## src/rtl/tick_ctrl_pkg.sv

```systemverilog
// Shared definitions for the tick controller: state encoding, default
// terminal counts and the ratio-index step.
package tick_ctrl_pkg;

  typedef enum logic [1:0] {
    ST_IDLE   = 2'd0,
    ST_RUN    = 2'd1,
    ST_PAUSE  = 2'd2,
    ST_RELOAD = 2'd3
  } state_e;

  localparam int unsigned LIM0_DEF = 32'h05F5_E0FF;
  localparam int unsigned LIM1_DEF = 32'h02FA_F07F;
  localparam int unsigned LIM2_DEF = 32'h017D_783F;
  localparam int unsigned LIM3_DEF = 32'h00BE_BC1F;

  function automatic logic [1:0] next_mode(input logic [1:0] mode);
    return mode + 2'd1;
  endfunction

endpackage

```

## src/rtl/tick_prescaler.sv

```systemverilog
// Prescaler: counts while enabled, wraps at the supplied limit and emits a
// registered one-cycle tick on the cycle after the wrap.
module tick_prescaler #(
  parameter int unsigned NR_BITS = 27
) (
  input  logic               clk_i,
  input  logic               rst_i,
  input  logic               clear,
  input  logic               enable,
  input  logic [NR_BITS-1:0] limit,
  output logic [NR_BITS-1:0] count,
  output logic               tc,
  output logic               tick
);

  localparam logic [NR_BITS-1:0] ONE_C  = {{(NR_BITS-1){1'b0}}, 1'b1};
  localparam logic [NR_BITS-1:0] ZERO_C = {NR_BITS{1'b0}};

  logic [NR_BITS-1:0] count_r;
  logic               tick_r;

  assign tc = enable && (count_r == limit);

  // Count register and tick register; clear dominates, hold when disabled.
  always_ff @(posedge clk_i or posedge rst_i) begin
    if (rst_i) begin
      count_r <= ZERO_C;
      tick_r  <= 1'b0;
    end else if (clear) begin
      count_r <= ZERO_C;
      tick_r  <= 1'b0;
    end else if (tc) begin
      count_r <= ZERO_C;
      tick_r  <= 1'b1;
    end else if (enable) begin
      count_r <= count_r + ONE_C;
      tick_r  <= 1'b0;
    end else begin
      count_r <= count_r;
      tick_r  <= 1'b0;
    end
  end

  assign count = count_r;
  assign tick  = tick_r;

endmodule

```

## src/rtl/tick_ctrl.sv

```systemverilog
// Run/pause/reload controller around the prescaler; owns ratio selection,
// the tick-pair phase and the every-second-tick strobe.
module tick_ctrl
  import tick_ctrl_pkg::*;
#(
  parameter int unsigned NR_BITS = 27,
  parameter int unsigned LIM0    = LIM0_DEF,
  parameter int unsigned LIM1    = LIM1_DEF,
  parameter int unsigned LIM2    = LIM2_DEF,
  parameter int unsigned LIM3    = LIM3_DEF
) (
  input  logic               clk_i,
  input  logic               rst_i,
  input  logic               start_i,
  input  logic               stop_i,
  input  logic               mode_i,
  output logic               tick_o,
  output logic               tick2_o,
  output logic               running_o,
  output logic [1:0]         mode_o,
  output logic [NR_BITS-1:0] count_o
);

  localparam logic [NR_BITS-1:0] LIM0_C = NR_BITS'(LIM0);
  localparam logic [NR_BITS-1:0] LIM1_C = NR_BITS'(LIM1);
  localparam logic [NR_BITS-1:0] LIM2_C = NR_BITS'(LIM2);
  localparam logic [NR_BITS-1:0] LIM3_C = NR_BITS'(LIM3);

  state_e             state_r, state_nxt_s;
  logic [1:0]         mode_r, mode_nxt_s;
  logic               phase_r, tick2_r, running_r;
  logic               clear_s, enable_s, phase_clr_s, tc_s;
  logic [NR_BITS-1:0] lim_s;

  // Terminal count for the active ratio.
  always_comb begin
    lim_s = LIM0_C;
    case (mode_r)
      2'd0:    lim_s = LIM0_C;
      2'd1:    lim_s = LIM1_C;
      2'd2:    lim_s = LIM2_C;
      2'd3:    lim_s = LIM3_C;
      default: lim_s = LIM0_C;
    endcase
  end

  // Next state and prescaler control; stop beats start beats mode.
  always_comb begin
    state_nxt_s = state_r;
    mode_nxt_s  = mode_r;
    clear_s     = 1'b0;
    enable_s    = 1'b0;
    phase_clr_s = 1'b0;
    case (state_r)
      ST_IDLE: begin
        clear_s = 1'b1;
        if (stop_i) begin
          state_nxt_s = ST_IDLE;
        end else if (start_i) begin
          state_nxt_s = ST_RUN;
        end else if (mode_i) begin
          mode_nxt_s = next_mode(mode_r);
        end else begin
          state_nxt_s = ST_IDLE;
        end
      end
      ST_RUN: begin
        // A stop freezes the count even on the terminal-count edge.
        if (stop_i) begin
          state_nxt_s = ST_PAUSE;
        end else if (start_i) begin
          enable_s = 1'b1;
        end else if (mode_i) begin
          state_nxt_s = ST_RELOAD;
          mode_nxt_s  = next_mode(mode_r);
          clear_s     = 1'b1;
        end else begin
          enable_s = 1'b1;
        end
      end
      ST_PAUSE: begin
        if (stop_i) begin
          state_nxt_s = ST_IDLE;
          clear_s     = 1'b1;
          phase_clr_s = 1'b1;
        end else if (start_i) begin
          state_nxt_s = ST_RUN;
        end else if (mode_i) begin
          state_nxt_s = ST_RELOAD;
          mode_nxt_s  = next_mode(mode_r);
          clear_s     = 1'b1;
        end else begin
          state_nxt_s = ST_PAUSE;
        end
      end
      ST_RELOAD: begin
        state_nxt_s = ST_RUN;
        clear_s     = 1'b1;
        phase_clr_s = 1'b1;
      end
      default: begin
        state_nxt_s = ST_IDLE;
        clear_s     = 1'b1;
        phase_clr_s = 1'b1;
      end
    endcase
  end

  // FSM, ratio, tick-pair phase and registered status outputs.
  always_ff @(posedge clk_i or posedge rst_i) begin
    if (rst_i) begin
      state_r   <= ST_IDLE;
      mode_r    <= 2'd0;
      phase_r   <= 1'b0;
      tick2_r   <= 1'b0;
      running_r <= 1'b0;
    end else begin
      state_r   <= state_nxt_s;
      mode_r    <= mode_nxt_s;
      running_r <= (state_nxt_s == ST_RUN);
      tick2_r   <= tc_s & phase_r;
      if (phase_clr_s) begin
        phase_r <= 1'b0;
      end else if (tc_s) begin
        phase_r <= ~phase_r;
      end else begin
        phase_r <= phase_r;
      end
    end
  end

  tick_prescaler #(
    .NR_BITS (NR_BITS)
  ) u_prescaler (
    .clk_i  (clk_i),
    .rst_i  (rst_i),
    .clear  (clear_s),
    .enable (enable_s),
    .limit  (lim_s),
    .count  (count_o),
    .tc     (tc_s),
    .tick   (tick_o)
  );

  assign tick2_o   = tick2_r;
  assign running_o = running_r;
  assign mode_o    = mode_r;

endmodule
```

## config.mk

```make
export PLATFORM = asap7
export DESIGN_NAME = tick_ctrl
export DESIGN_NICKNAME = d
export VERILOG_FILES = /design/src/rtl/tick_ctrl_pkg.sv /design/src/rtl/tick_prescaler.sv /design/src/rtl/tick_ctrl.sv
export SDC_FILE = /design/constraint.sdc
export NUM_CORES = 1
export LEC_CHECK = 0
export BUFFER_PORTS_ARGS = -buffer_cell BUFx2_ASAP7_75t_R
export CAP_MARGIN = 5
export CORE_MARGIN = 1
export CORE_UTILIZATION = 35
export CORNER = BC
export CTS_BUF_LIST = BUFx8_ASAP7_75t_R
export DETAILED_ROUTE_END_ITERATION = 6
export MAX_ROUTING_LAYER = M5
export PLACE_DENSITY = 0.52
export SLEW_MARGIN = 20
export SYNTH_ARGS = -nofsm -noshare
export SYNTH_HDL_FRONTEND = slang
export SYNTH_HIERARCHICAL = 1
export SYNTH_MINIMUM_KEEP_SIZE = 0
export SYNTH_SLANG_ARGS = --single-unit
```

## constraint.sdc

```tcl
# times in ps, capacitances in fF
create_clock -name clk_i -period 300 [get_ports clk_i]
set_input_delay 60 -clock clk_i [delete_from_list [all_inputs] [get_ports clk_i]]
set_output_delay 60 -clock clk_i [all_outputs]
set_load 3 [all_outputs]
```

==> flow_summary.ini, run 1 <==
[power_and_ir_drop]
p_per_area_mw_per_mm2 = 11400
worst_ir_drop_vdd_mv = 3.34
p_leak_uw = 0.0241

[timing]
period_share_pct = 90.9
clock_skew_ps = 2.29
timing.fmax_mhz = 3670
tightest_slew_ps = 179
slew_headroom_pct = 44.0
setup_viol = 0
hold_viol = 0
tns_ps = 0
finalMaxSlewViolations = 0
rsz0062_at_grt = no
finalCriticalPeriod_ps = 273

[die]
rows = 38
die_h_um = 12.5
die-area_um2 = 156
initial_utilization_pct = 36.0
io_pins = 37
fp.dieW_um = 12.5
core_area_um2 = 107

[route]
drt-wirelength-per-cell_um = 1.82
final_antenna_net_count = 0
m3WireLength_um = 424
dr_total_vias = 2798
wirelength_um = 835
vias_per_cell = 6.08
route.detailed.drc = 0
wl_m4_um = 36
drtPass1Iterations = 2
wl_m2_um = 349
drt_iter0_drc = 55

[job]
cap_violations = 0

[cts]
clock_sinks = 35
cts-root-buf = BUFx8
postCtsResizedCells = 0
clock_path_buffers = 2
ctsHoldBuffers = 0
clkTransAtPathRegs_ps = 11
htreeDepth = 2
postCtsSetupRepairBufs = 0
cts_buffers = 5
clkLatencyLatePin_ps = 37
tritoncts = built

[worst_hold_path]
min_path_type = in -> async

[placed_design]
gp_congestion = 0.606
hpwl_um = 654
numPortBuffers = 36

[worst_setup_path]
reg2reg_to = u_prescaler/count[6]$_DFFE_PP0P_
slowest_stage = DFFASRHQNx1
critPathCaptureType = flop
cp_cell_sequence = NAND2x1 -> INVx1 -> XOR2x2 -> AND5x1 -> NAND3x1 -> OA31x2 -> BUFx3 -> AND3x1
crit_arrival_ps = 295
timing.rr.start = mode_o[0]$_DFFE_PP0P_
worst_setup_path_start_kind = flop
rrSetupSlack_ps = 27
worstPathMaxFanout = 16
rr_worst_depth = 8
worstSetupPathType = reg -> reg
cpPeakStageDelay_ps = 64
critPathRequiredTime_ps = 322

[logic_synthesis]
ys_warn_count = 33
syn_area_um2 = 38.5
synth_seq_cells = 35
synthCells = 289
yosysTopAreaCell = DFFASRHQNx1
yosys.area.top_type_share_pct = 34.4
postSynthAreaPerCell_um2 = 0.133
synthTopCellsByArea = DFFASRHQNx1 (34%), XOR2x2 (5.8%), INVx1 (5.0%)
ys_seq_area_share_pct = 34.4
synth_cell_types = 42

[layout]
n_antenna_cell = 0
finish.utilization_pct = 43.5
syn_to_final_growth_pct = 20.9
drive_gt1_share_pct = 35.2
final_nets = 389

[status]
status = finished clean

[global_route]
track_usage_pct = 8.89
grt_first_pass_wirelength_um = 1310
grt.overflow.total = 0
grt_max_degree = 29
grt_pass1_vias = 2658
[registers in the layout, summed over array words and instances (netlist names)]
register	flops
mode_o	2
phase_r	1
running_o	1
state_r	2
tick2_o	1
u_prescaler/count	27
u_prescaler/tick	1
[through the flow]
step	instances	power, µW	cell area (µm²)	worst slack, ps	hold WS, ps
finish	460	529	46.6	27.4	32.2
global route	460	550	46.6	20.7	33.1
CTS	460	532	46.6	28.2	32.5
detailed placement	453	379	45.4	12.5	51.0
global placement	453	379	45.4	15.2	51.0
floorplan	343	334	40.9	23.5	50.0
[synth_stat cells (all sizes together)]
master,count
NAND3,4
DFFASRHQN,35
TIELO,1
OR3,15
OAI22,1
TIEHI,2
AO21,5
OA21,10
XOR2,14
AND2,11
AOI21,1
NAND2,17
OR5,5
OA31,1
OR2,11
OAI21,8
BUF,16
AND3,19
INV,47
AND5,4
XNOR2,9
NOR3,1
AOI22,3
AND4,10
OA211,8
OR4,10
AO222,1
NOR2,10
AO31,4
AO32,1
OA22,5
[cell type report]
cell class / instances / area (µm²)
fill: 580 / 60.4
multi-input combinational: 188 / 21.4
sequential: 35 / 13.3
timing repair buffer: 50 / 3.91
tie: 57 / 2.49
tap: 76 / 2.22
inverter: 47 / 2.11
clock buffer: 6 / 1.05
clock inverter: 1 / 0.0583
[per-layer routing]
metal | up-vias | GRT usage, % | part of all wire [%]
M1 | 1104 | - | -
M2 | 1591 | 15.1 | 42
M3 | 77 | 14.2 | 51
M4 | 26 | 1.81 | 4.3
M5 | 0 | 2.06 | 3.0
M6 | 0 | - | 0
M7 | - | - | 0
[cell families (layout without fill, tap and decap cells)]
family	count (synthesis)	in the layout	share of synthesized area, %
other cells	3	57	0.341
compound gates	48	48	16.1
flops	35	35	34.4
xor+xnor	23	23	9.73
simple gates	117	117	29.9
buf+inv	63	104	9.54
[layout by cell type (no fill, tap or decap), types with 2 or more instances in the layout]
| cell | instances |
|---|---|
| BUFx3 | 13 |
| XNOR2x1 | 4 |
| XNOR2x2 | 5 |
| BUFx2 | 36 |
| XOR2x2 | 14 |
| TIEHIx1 | 53 |
| AOI22x1 | 3 |
| BUFx8 | 6 |
| INVx1 | 44 |
| NAND3x1 | 4 |
| OA22x2 | 5 |
| NOR2x1 | 9 |
| DFFASRHQNx1 | 35 |
| OR5x1 | 4 |
| OR2x2 | 11 |
| AND2x2 | 9 |
| OR3x1 | 14 |
| OA21x2 | 10 |
| NAND2x1 | 17 |
| AND2x4 | 2 |
| OAI21x1 | 8 |
| TIELOx1 | 4 |
| AO31x2 | 4 |
| AO21x1 | 5 |
| INVx2 | 3 |
| AND5x1 | 4 |
| AND4x1 | 10 |
| OR4x1 | 10 |
| AND3x1 | 18 |
| OA211x2 | 8 |
[worst max-delay path, delay by kind of cell, from the launching register on]
kind                   cells  cell delay, ps
AND/OR/NAND/NOR            4              84
AO/OA/AOI/OAI              1              45
flip-flops                 1              64
buffers and inverters      2              40
XOR/XNOR                   1              22
[where the power goes]
group | switching (µW) | total, µW | internal (µW)
registers | 19.7 | 137 | 118
clock network | 61.4 | 153 | 91.3
logic | 128 | 239 | 112
total | 209 | 529 | 321
[worst max path at each step]
stage                                      from                                 to  slack (ps)  cells past startpoint
final                     mode_o[0]$_DFFE_PP0P_   u_prescaler/count[6]$_DFFE_PP0P_          27                      8
after global routing      mode_o[0]$_DFFE_PP0P_                phase_r$_DFFE_PP0P_          21                      9
after CTS                 mode_o[0]$_DFFE_PP0P_                phase_r$_DFFE_PP0P_          28                      9
after detailed placement                start_i  u_prescaler/count[11]$_DFFE_PP0P_          12                     10
after global placement                   stop_i  u_prescaler/count[11]$_DFFE_PP0P_          15                     10
after floorplan           mode_o[0]$_DFFE_PP0P_                phase_r$_DFFE_PP0P_          24                      9
Power figures use the tool's default switching activity.
==> inputs of run 2 (changes only) <==
Settings changed: CORE_UTILIZATION 35 to 50, PLACE_DENSITY 0.52 to 0.69, RECOVER_POWER from default to 100.
==> run 2 against run 1 <==
  * Cell area shrank 2.2%
  * Via count grew 0.89%
  * Worst setup slack lost 11 ps
  * Final cell count shrank 3.3%
  * Clock power shrank 12%
  * First-iteration DRC count grew 11%
  * Total power shrank 5.1%
  * Global-route usage grew 2.4 points
  * Maximum frequency shrank 4.0%
  * Count of clock-buffer cells in the layout shrank 1
==> flow_summary.ini, run 2 (same netlist as run 1, synthesis figures left out) <==
[worst_setup_path]
critPathRequiredTime_ps = 322
crit_arrival_ps = 306
path_delay_family = simple AND/OR/NAND/NOR gates
rr_worst_depth = 10
cp_cell_sequence = INVx3 -> OR3x1 -> AO21x1 -> OA21x2 -> NOR2x1 -> OR4x1 -> BUFx2 -> NOR3x1 -> AND4x1 -> OA21x2
critPathCaptureType = flop
reg2reg_to = u_prescaler/count[22]$_DFFE_PP0P_
cpPeakStageDelay_ps = 58
crit_top_cell = OA21x2
worstPathMaxFanout = 8
rrSetupSlack_ps = 16
worst_setup_path_start_kind = flop
critPathBufInv = 2
timing.rr.start = state_r[0]$_DFF_PP0_
worstSetupPathType = reg -> reg
slowest_stage = DFFASRHQNx1

[global_route]
track_usage_pct = 11.3
grt.overflow.total = 0
use_m2_pct = 20.6
grt_first_pass_wirelength_um = 1240
grtUsagem4_pct = 2.00
grt_pass1_vias = 2599
grt_max_degree = 29
busiest_layer = M2
m3_usage_pct = 17.2

[die]
die-area_um2 = 116
fp.dieW_um = 10.8
core_area_um2 = 75.6
initial_utilization_pct = 51.0
die_h_um = 10.8
rows = 32
io_pins = 37

[layout]
n_fill_cell = 445
syn_to_final_growth_pct = 18.2
n_antenna_cell = 0
mostFrequentLayoutCells = TIEHIx1 (53), INVx1 (46), BUFx2 (43), DFFASRHQNx1 (35), AND3x1 (18)
final_nets = 387
drive_gt1_share_pct = 33.6
final_common_cell = TIEHIx1
largest_reg_flops = 27
layout.cells.non_filler = 445
fin_area_um2 = 45.5

[timing]
tightest_slew_ps = 180
finalCriticalPeriod_ps = 284
slew_headroom_pct = 43.7
period_share_pct = 94.6
tns_ps = 0
rsz0062_at_grt = no
finalMaxSlewViolations = 0
timing.fmax_mhz = 3520
clock_skew_ps = 1.88
hold_viol = 0
setup_viol = 0

[placed_design]
hpwl_um = 604
numPortBuffers = 36
dpl-instance-area_um2 = 44.9
gp_congestion = 0.602
place_inst = 439

[route]
final_antenna_net_count = 0
wirelength_um = 776
drtPass1Iterations = 3
vias_per_cell = 6.34
dr_total_vias = 2823
route.detailed.drc = 0
drt-wirelength-per-cell_um = 1.74
drt_iter0_drc = 61

[cts]
clock_path_buffers = 2
cts-root-buf = BUFx8
clock_sinks = 35
htreeDepth = 2
postCtsResizedCells = 0
cts_buffers = 5
clkTransAtPathRegs_ps = 10
clkLatencyLatePin_ps = 36
ctsHoldBuffers = 0
postCtsSetupRepairBufs = 0
tritoncts = built

[power_and_ir_drop]
worst_ir_drop_vdd_mv = 2.85
p_leak_uw = 0.0235
p_per_area_mw_per_mm2 = 11000

[worst_hold_path]
min_path_type = in -> async

[status]
status = finished clean

[job]
cap_violations = 0
[run 2: area by class of cell]
class | count | area [µm²] | share of cell area, %
multi-input cells | 188 | 21.3 | 46.8
flip-flops and latches | 35 | 13.3 | 29.1
repair buffers | 48 | 3.57 | 7.85
tie cells | 57 | 2.49 | 5.48
inverters | 47 | 2.10 | 4.61
well taps | 64 | 1.87 | 4.10
clock buffers | 5 | 0.875 | 1.92
clock inverters | 1 | 0.0437 | 0.0961
[run 2: worst max path at each step]
stage,cells after the start,endpoint,slack (ps),startpoint
after floorplan,9,phase_r$_DFFE_PP0P_,24,mode_o[0]$_DFFE_PP0P_
after global placement,10,u_prescaler/count[11]$_DFFE_PP0P_,19,stop_i
after detailed placement,10,u_prescaler/count[11]$_DFFE_PP0P_,16,stop_i
after CTS,8,u_prescaler/count[19]$_DFFE_PP0P_,23,mode_o[0]$_DFFE_PP0P_
after global routing,10,u_prescaler/count[22]$_DFFE_PP0P_,7,state_r[0]$_DFF_PP0_
final,10,u_prescaler/count[22]$_DFFE_PP0P_,16,state_r[0]$_DFF_PP0_
[run 2: routing by layer]
metal  up-vias  wire (µm)
M7           -          0
M6           0          0
M5           0         26
M4          25         55
M3         141        385
M2        1555        308
M1        1102          -
[run 2: metrics by stage]
stage | total power (µW) | hold WS, ps | utilization [%] | worst slack [ps]
after floorplan | 334 | 50.0 | - | 23.5
after CTS | 504 | 31.8 | 60.6 | 23.1
after global placement | 370 | 51.5 | 59.4 | 19.4
after global routing | 519 | 33.4 | 60.2 | 6.90
final | 503 | 32.4 | 60.2 | 16.1
after detailed placement | 370 | 51.5 | 59.4 | 15.6
[run 2: power by group]
group | switching (µW) | leakage [µW] | internal (µW)
Clock | 58.0 | 0.000777 | 76.2
Sequential | 18.7 | 0.00356 | 118
Combinational | 126 | 0.0191 | 106
==> inputs of run 3 (changes only) <==
Settings changed: PLACE_DENSITY 0.69 to 0.7, SYNTH_HIERARCHICAL 1 to default, SYNTH_MINIMUM_KEEP_SIZE 0 to default.
==> run 3 against run 2 <==
  * Non-clock buffer count decreased by 10
  * Via count shrank 17%
  * Clock skew is 0.15 ps higher
  * Sequential power increased by 4%
  * Worst setup slack better by 19 ps
  * Maximum frequency is 7.0% higher
  * Cell area down 17%
  * Worst hold slack improved by 11 ps
==> flow_summary.ini, run 3 <==
[placed_design]
numPortBuffers = 36
hpwl_um = 458
dpl-instance-area_um2 = 36.6
gp_congestion = 0.587
place_inst = 355

[worst_hold_path]
worst_hold_path.endpoint = tick2_o$_DFF_PP0_
min_path_type = reg -> reg
worstHoldStart = phase_r$_DFFE_PP0P_
hold_depth = 1

[logic_synthesis]
synth.top_cells.by_count = INVx1 (39), DFFASRHQNx1 (35), OR3x1 (15), AND3x1 (14)
postSynthAreaPerCell_um2 = 0.134
synth.most_common_cell = INVx1
dominantRegCellSynth = DFFASRHQNx1
syn_area_um2 = 31.7
synthTopCellsByArea = DFFASRHQNx1 (42%), INVx1 (5.4%), XNOR2x2 (4.6%)
ys_warn_count = 1
synthArstFlopShare_pct = 100
synth_seq_cells = 35
ys_seq_area_share_pct = 41.9
yosys.area.top_type_share_pct = 41.9
synth_cell_types = 32
synthCells = 236
yosysTopAreaCell = DFFASRHQNx1

[layout]
syn_to_final_growth_pct = 19.1
n_fill_cell = 362
finish.utilization_pct = 61.1
multiInputGateArea_um2 = 15.4
drive_gt1_share_pct = 28.2
fin_area_um2 = 37.7
mostFrequentLayoutCells = INVx1 (42), BUFx2 (38), DFFASRHQNx1 (35), TIEHIx1 (35), OR3x1 (15)
n_antenna_cell = 0
final_common_cell = INVx1
final_nets = 309
largest_reg_flops = 27
layout.cells.non_filler = 363
seqCellArea_um2 = 13.3

[cts]
postCtsResizedCells = 0
clkTransAtPathRegs_ps = 11
cts_buffers = 5
htreeDepth = 2
cts-root-buf = BUFx8
clock_sinks = 35
ctsHoldBuffers = 0
postCtsSetupRepairBufs = 0
clkLatencyLatePin_ps = 37
tritoncts = built
clock_path_buffers = 2

[worst_setup_path]
path_delay_family = compound AO/OA/AOI/OAI gates
worst_setup_path_start_kind = flop
critPathCaptureType = flop
cp_cell_sequence = OA211x2 -> AOI21x1 -> OR4x1 -> OR4x1 -> OA31x2 -> OA211x2
critPathBufInv = 0
worstSetupPathType = reg -> reg
worstPathMaxFanout = 21
slowest_stage = DFFASRHQNx1
rrSetupSlack_ps = 35
cpPeakStageDelay_ps = 70
crit_arrival_ps = 297
critPathRequiredTime_ps = 332
timing.rr.start = mode_o[0]$_DFFE_PP0P_
rr_worst_depth = 6
reg2reg_to = u_prescaler.count[25]$_DFFE_PP0P_

[die]
die-area_um2 = 99.1
core_area_um2 = 61.7
rows = 29
initial_utilization_pct = 51.3
die_h_um = 9.96
io_pins = 37
fp.dieW_um = 9.96

[timing]
hold_viol = 0
rsz0062_at_grt = no
tightest_slew_ps = 115
slew_headroom_pct = 64.1
clock_skew_ps = 2.02
finalMaxSlewViolations = 0
tns_ps = 0
timing.fmax_mhz = 3770
finalCriticalPeriod_ps = 265
setup_viol = 0
period_share_pct = 88.4

[global_route]
grt.overflow.total = 0
track_usage_pct = 9.98
grt_max_degree = 36
grt_first_pass_wirelength_um = 965
grt_pass1_vias = 2097

[job]
cap_violations = 0

[route]
route.detailed.drc = 0
drt-wirelength-per-cell_um = 1.66
wl_m2_um = 233
drtPass1Iterations = 3
drt_iter0_drc = 52
m3WireLength_um = 295
wirelength_um = 601
wl_m4_um = 49
final_antenna_net_count = 0
vias_per_cell = 6.42
dr_total_vias = 2332

[power_and_ir_drop]
p_per_area_mw_per_mm2 = 10600
p_leak_uw = 0.0179
worst_ir_drop_vdd_mv = 3.08

[status]
status = finished clean
-- run 3: cell type report --
type,instances,share of cell area (%)
flip-flops and latches,35,35.2
well taps,58,4.49
inverters,43,5.03
clock buffers,6,2.78
repair buffers,38,7.35
multi-input cells,146,40.8
tie cells,35,4.06
clock inverters,2,0.348
-- run 3: metrics by stage --
stage	worst slack (ps)	power, µW	hold WS (ps)
after floorplan	67.8	245	40.5
after global placement	42.9	245	42.6
after detailed placement	40.7	246	43.2
after CTS	39.1	402	43.4
after global routing	31.0	413	45.2
final	34.8	399	43.7
-- run 3: cells by family after synthesis --
logic type	after synthesis	synth area share (%)
adder cells (fa/ha/maj)	1	0.415
buffers and inverters	54	9.40
flip-flops	35	41.9
AO/OA/AOI/OAI	44	16.2
other	1	0.138
XOR/XNOR	10	5.11
AND/OR/NAND/NOR	91	26.9
-- run 3: power by group --
part	internal (µW)	total [µW]	leakage, µW	switching (µW)
clock network	92.9	157	0.000995	64.1
logic	41.8	102	0.0134	59.8
registers	118	141	0.00356	22.7
total	253	399	0.0179	147
-- run 3: metal layers --
| layer | share of wire [%] | up-vias | track usage (%) |
|---|---|---|---|
| M3 | 49 | 134 | 15.0 |
| M5 | 3.8 | 0 | 2.63 |
| M6 | 0 | 0 | - |
| M7 | 0 | - | - |
| M4 | 8.2 | 28 | 2.40 |
| M2 | 39 | 1271 | 17.3 |
| M1 | - | 899 | - |
-- run 3: worst max-delay path by stage --
stage,from,endpoint,slack [ps],cells after the start
floorplan,u_prescaler.count[2]$_DFFE_PP0P_,u_prescaler.count[16]$_DFFE_PP0P_,68,6
global placement,mode_o[0]$_DFFE_PP0P_,u_prescaler.count[18]$_DFFE_PP0P_,43,6
detailed placement,mode_o[0]$_DFFE_PP0P_,u_prescaler.count[25]$_DFFE_PP0P_,41,6
CTS,mode_o[0]$_DFFE_PP0P_,u_prescaler.count[18]$_DFFE_PP0P_,39,6
global route,mode_o[0]$_DFFE_PP0P_,u_prescaler.count[18]$_DFFE_PP0P_,31,6
finish,mode_o[0]$_DFFE_PP0P_,u_prescaler.count[25]$_DFFE_PP0P_,35,6
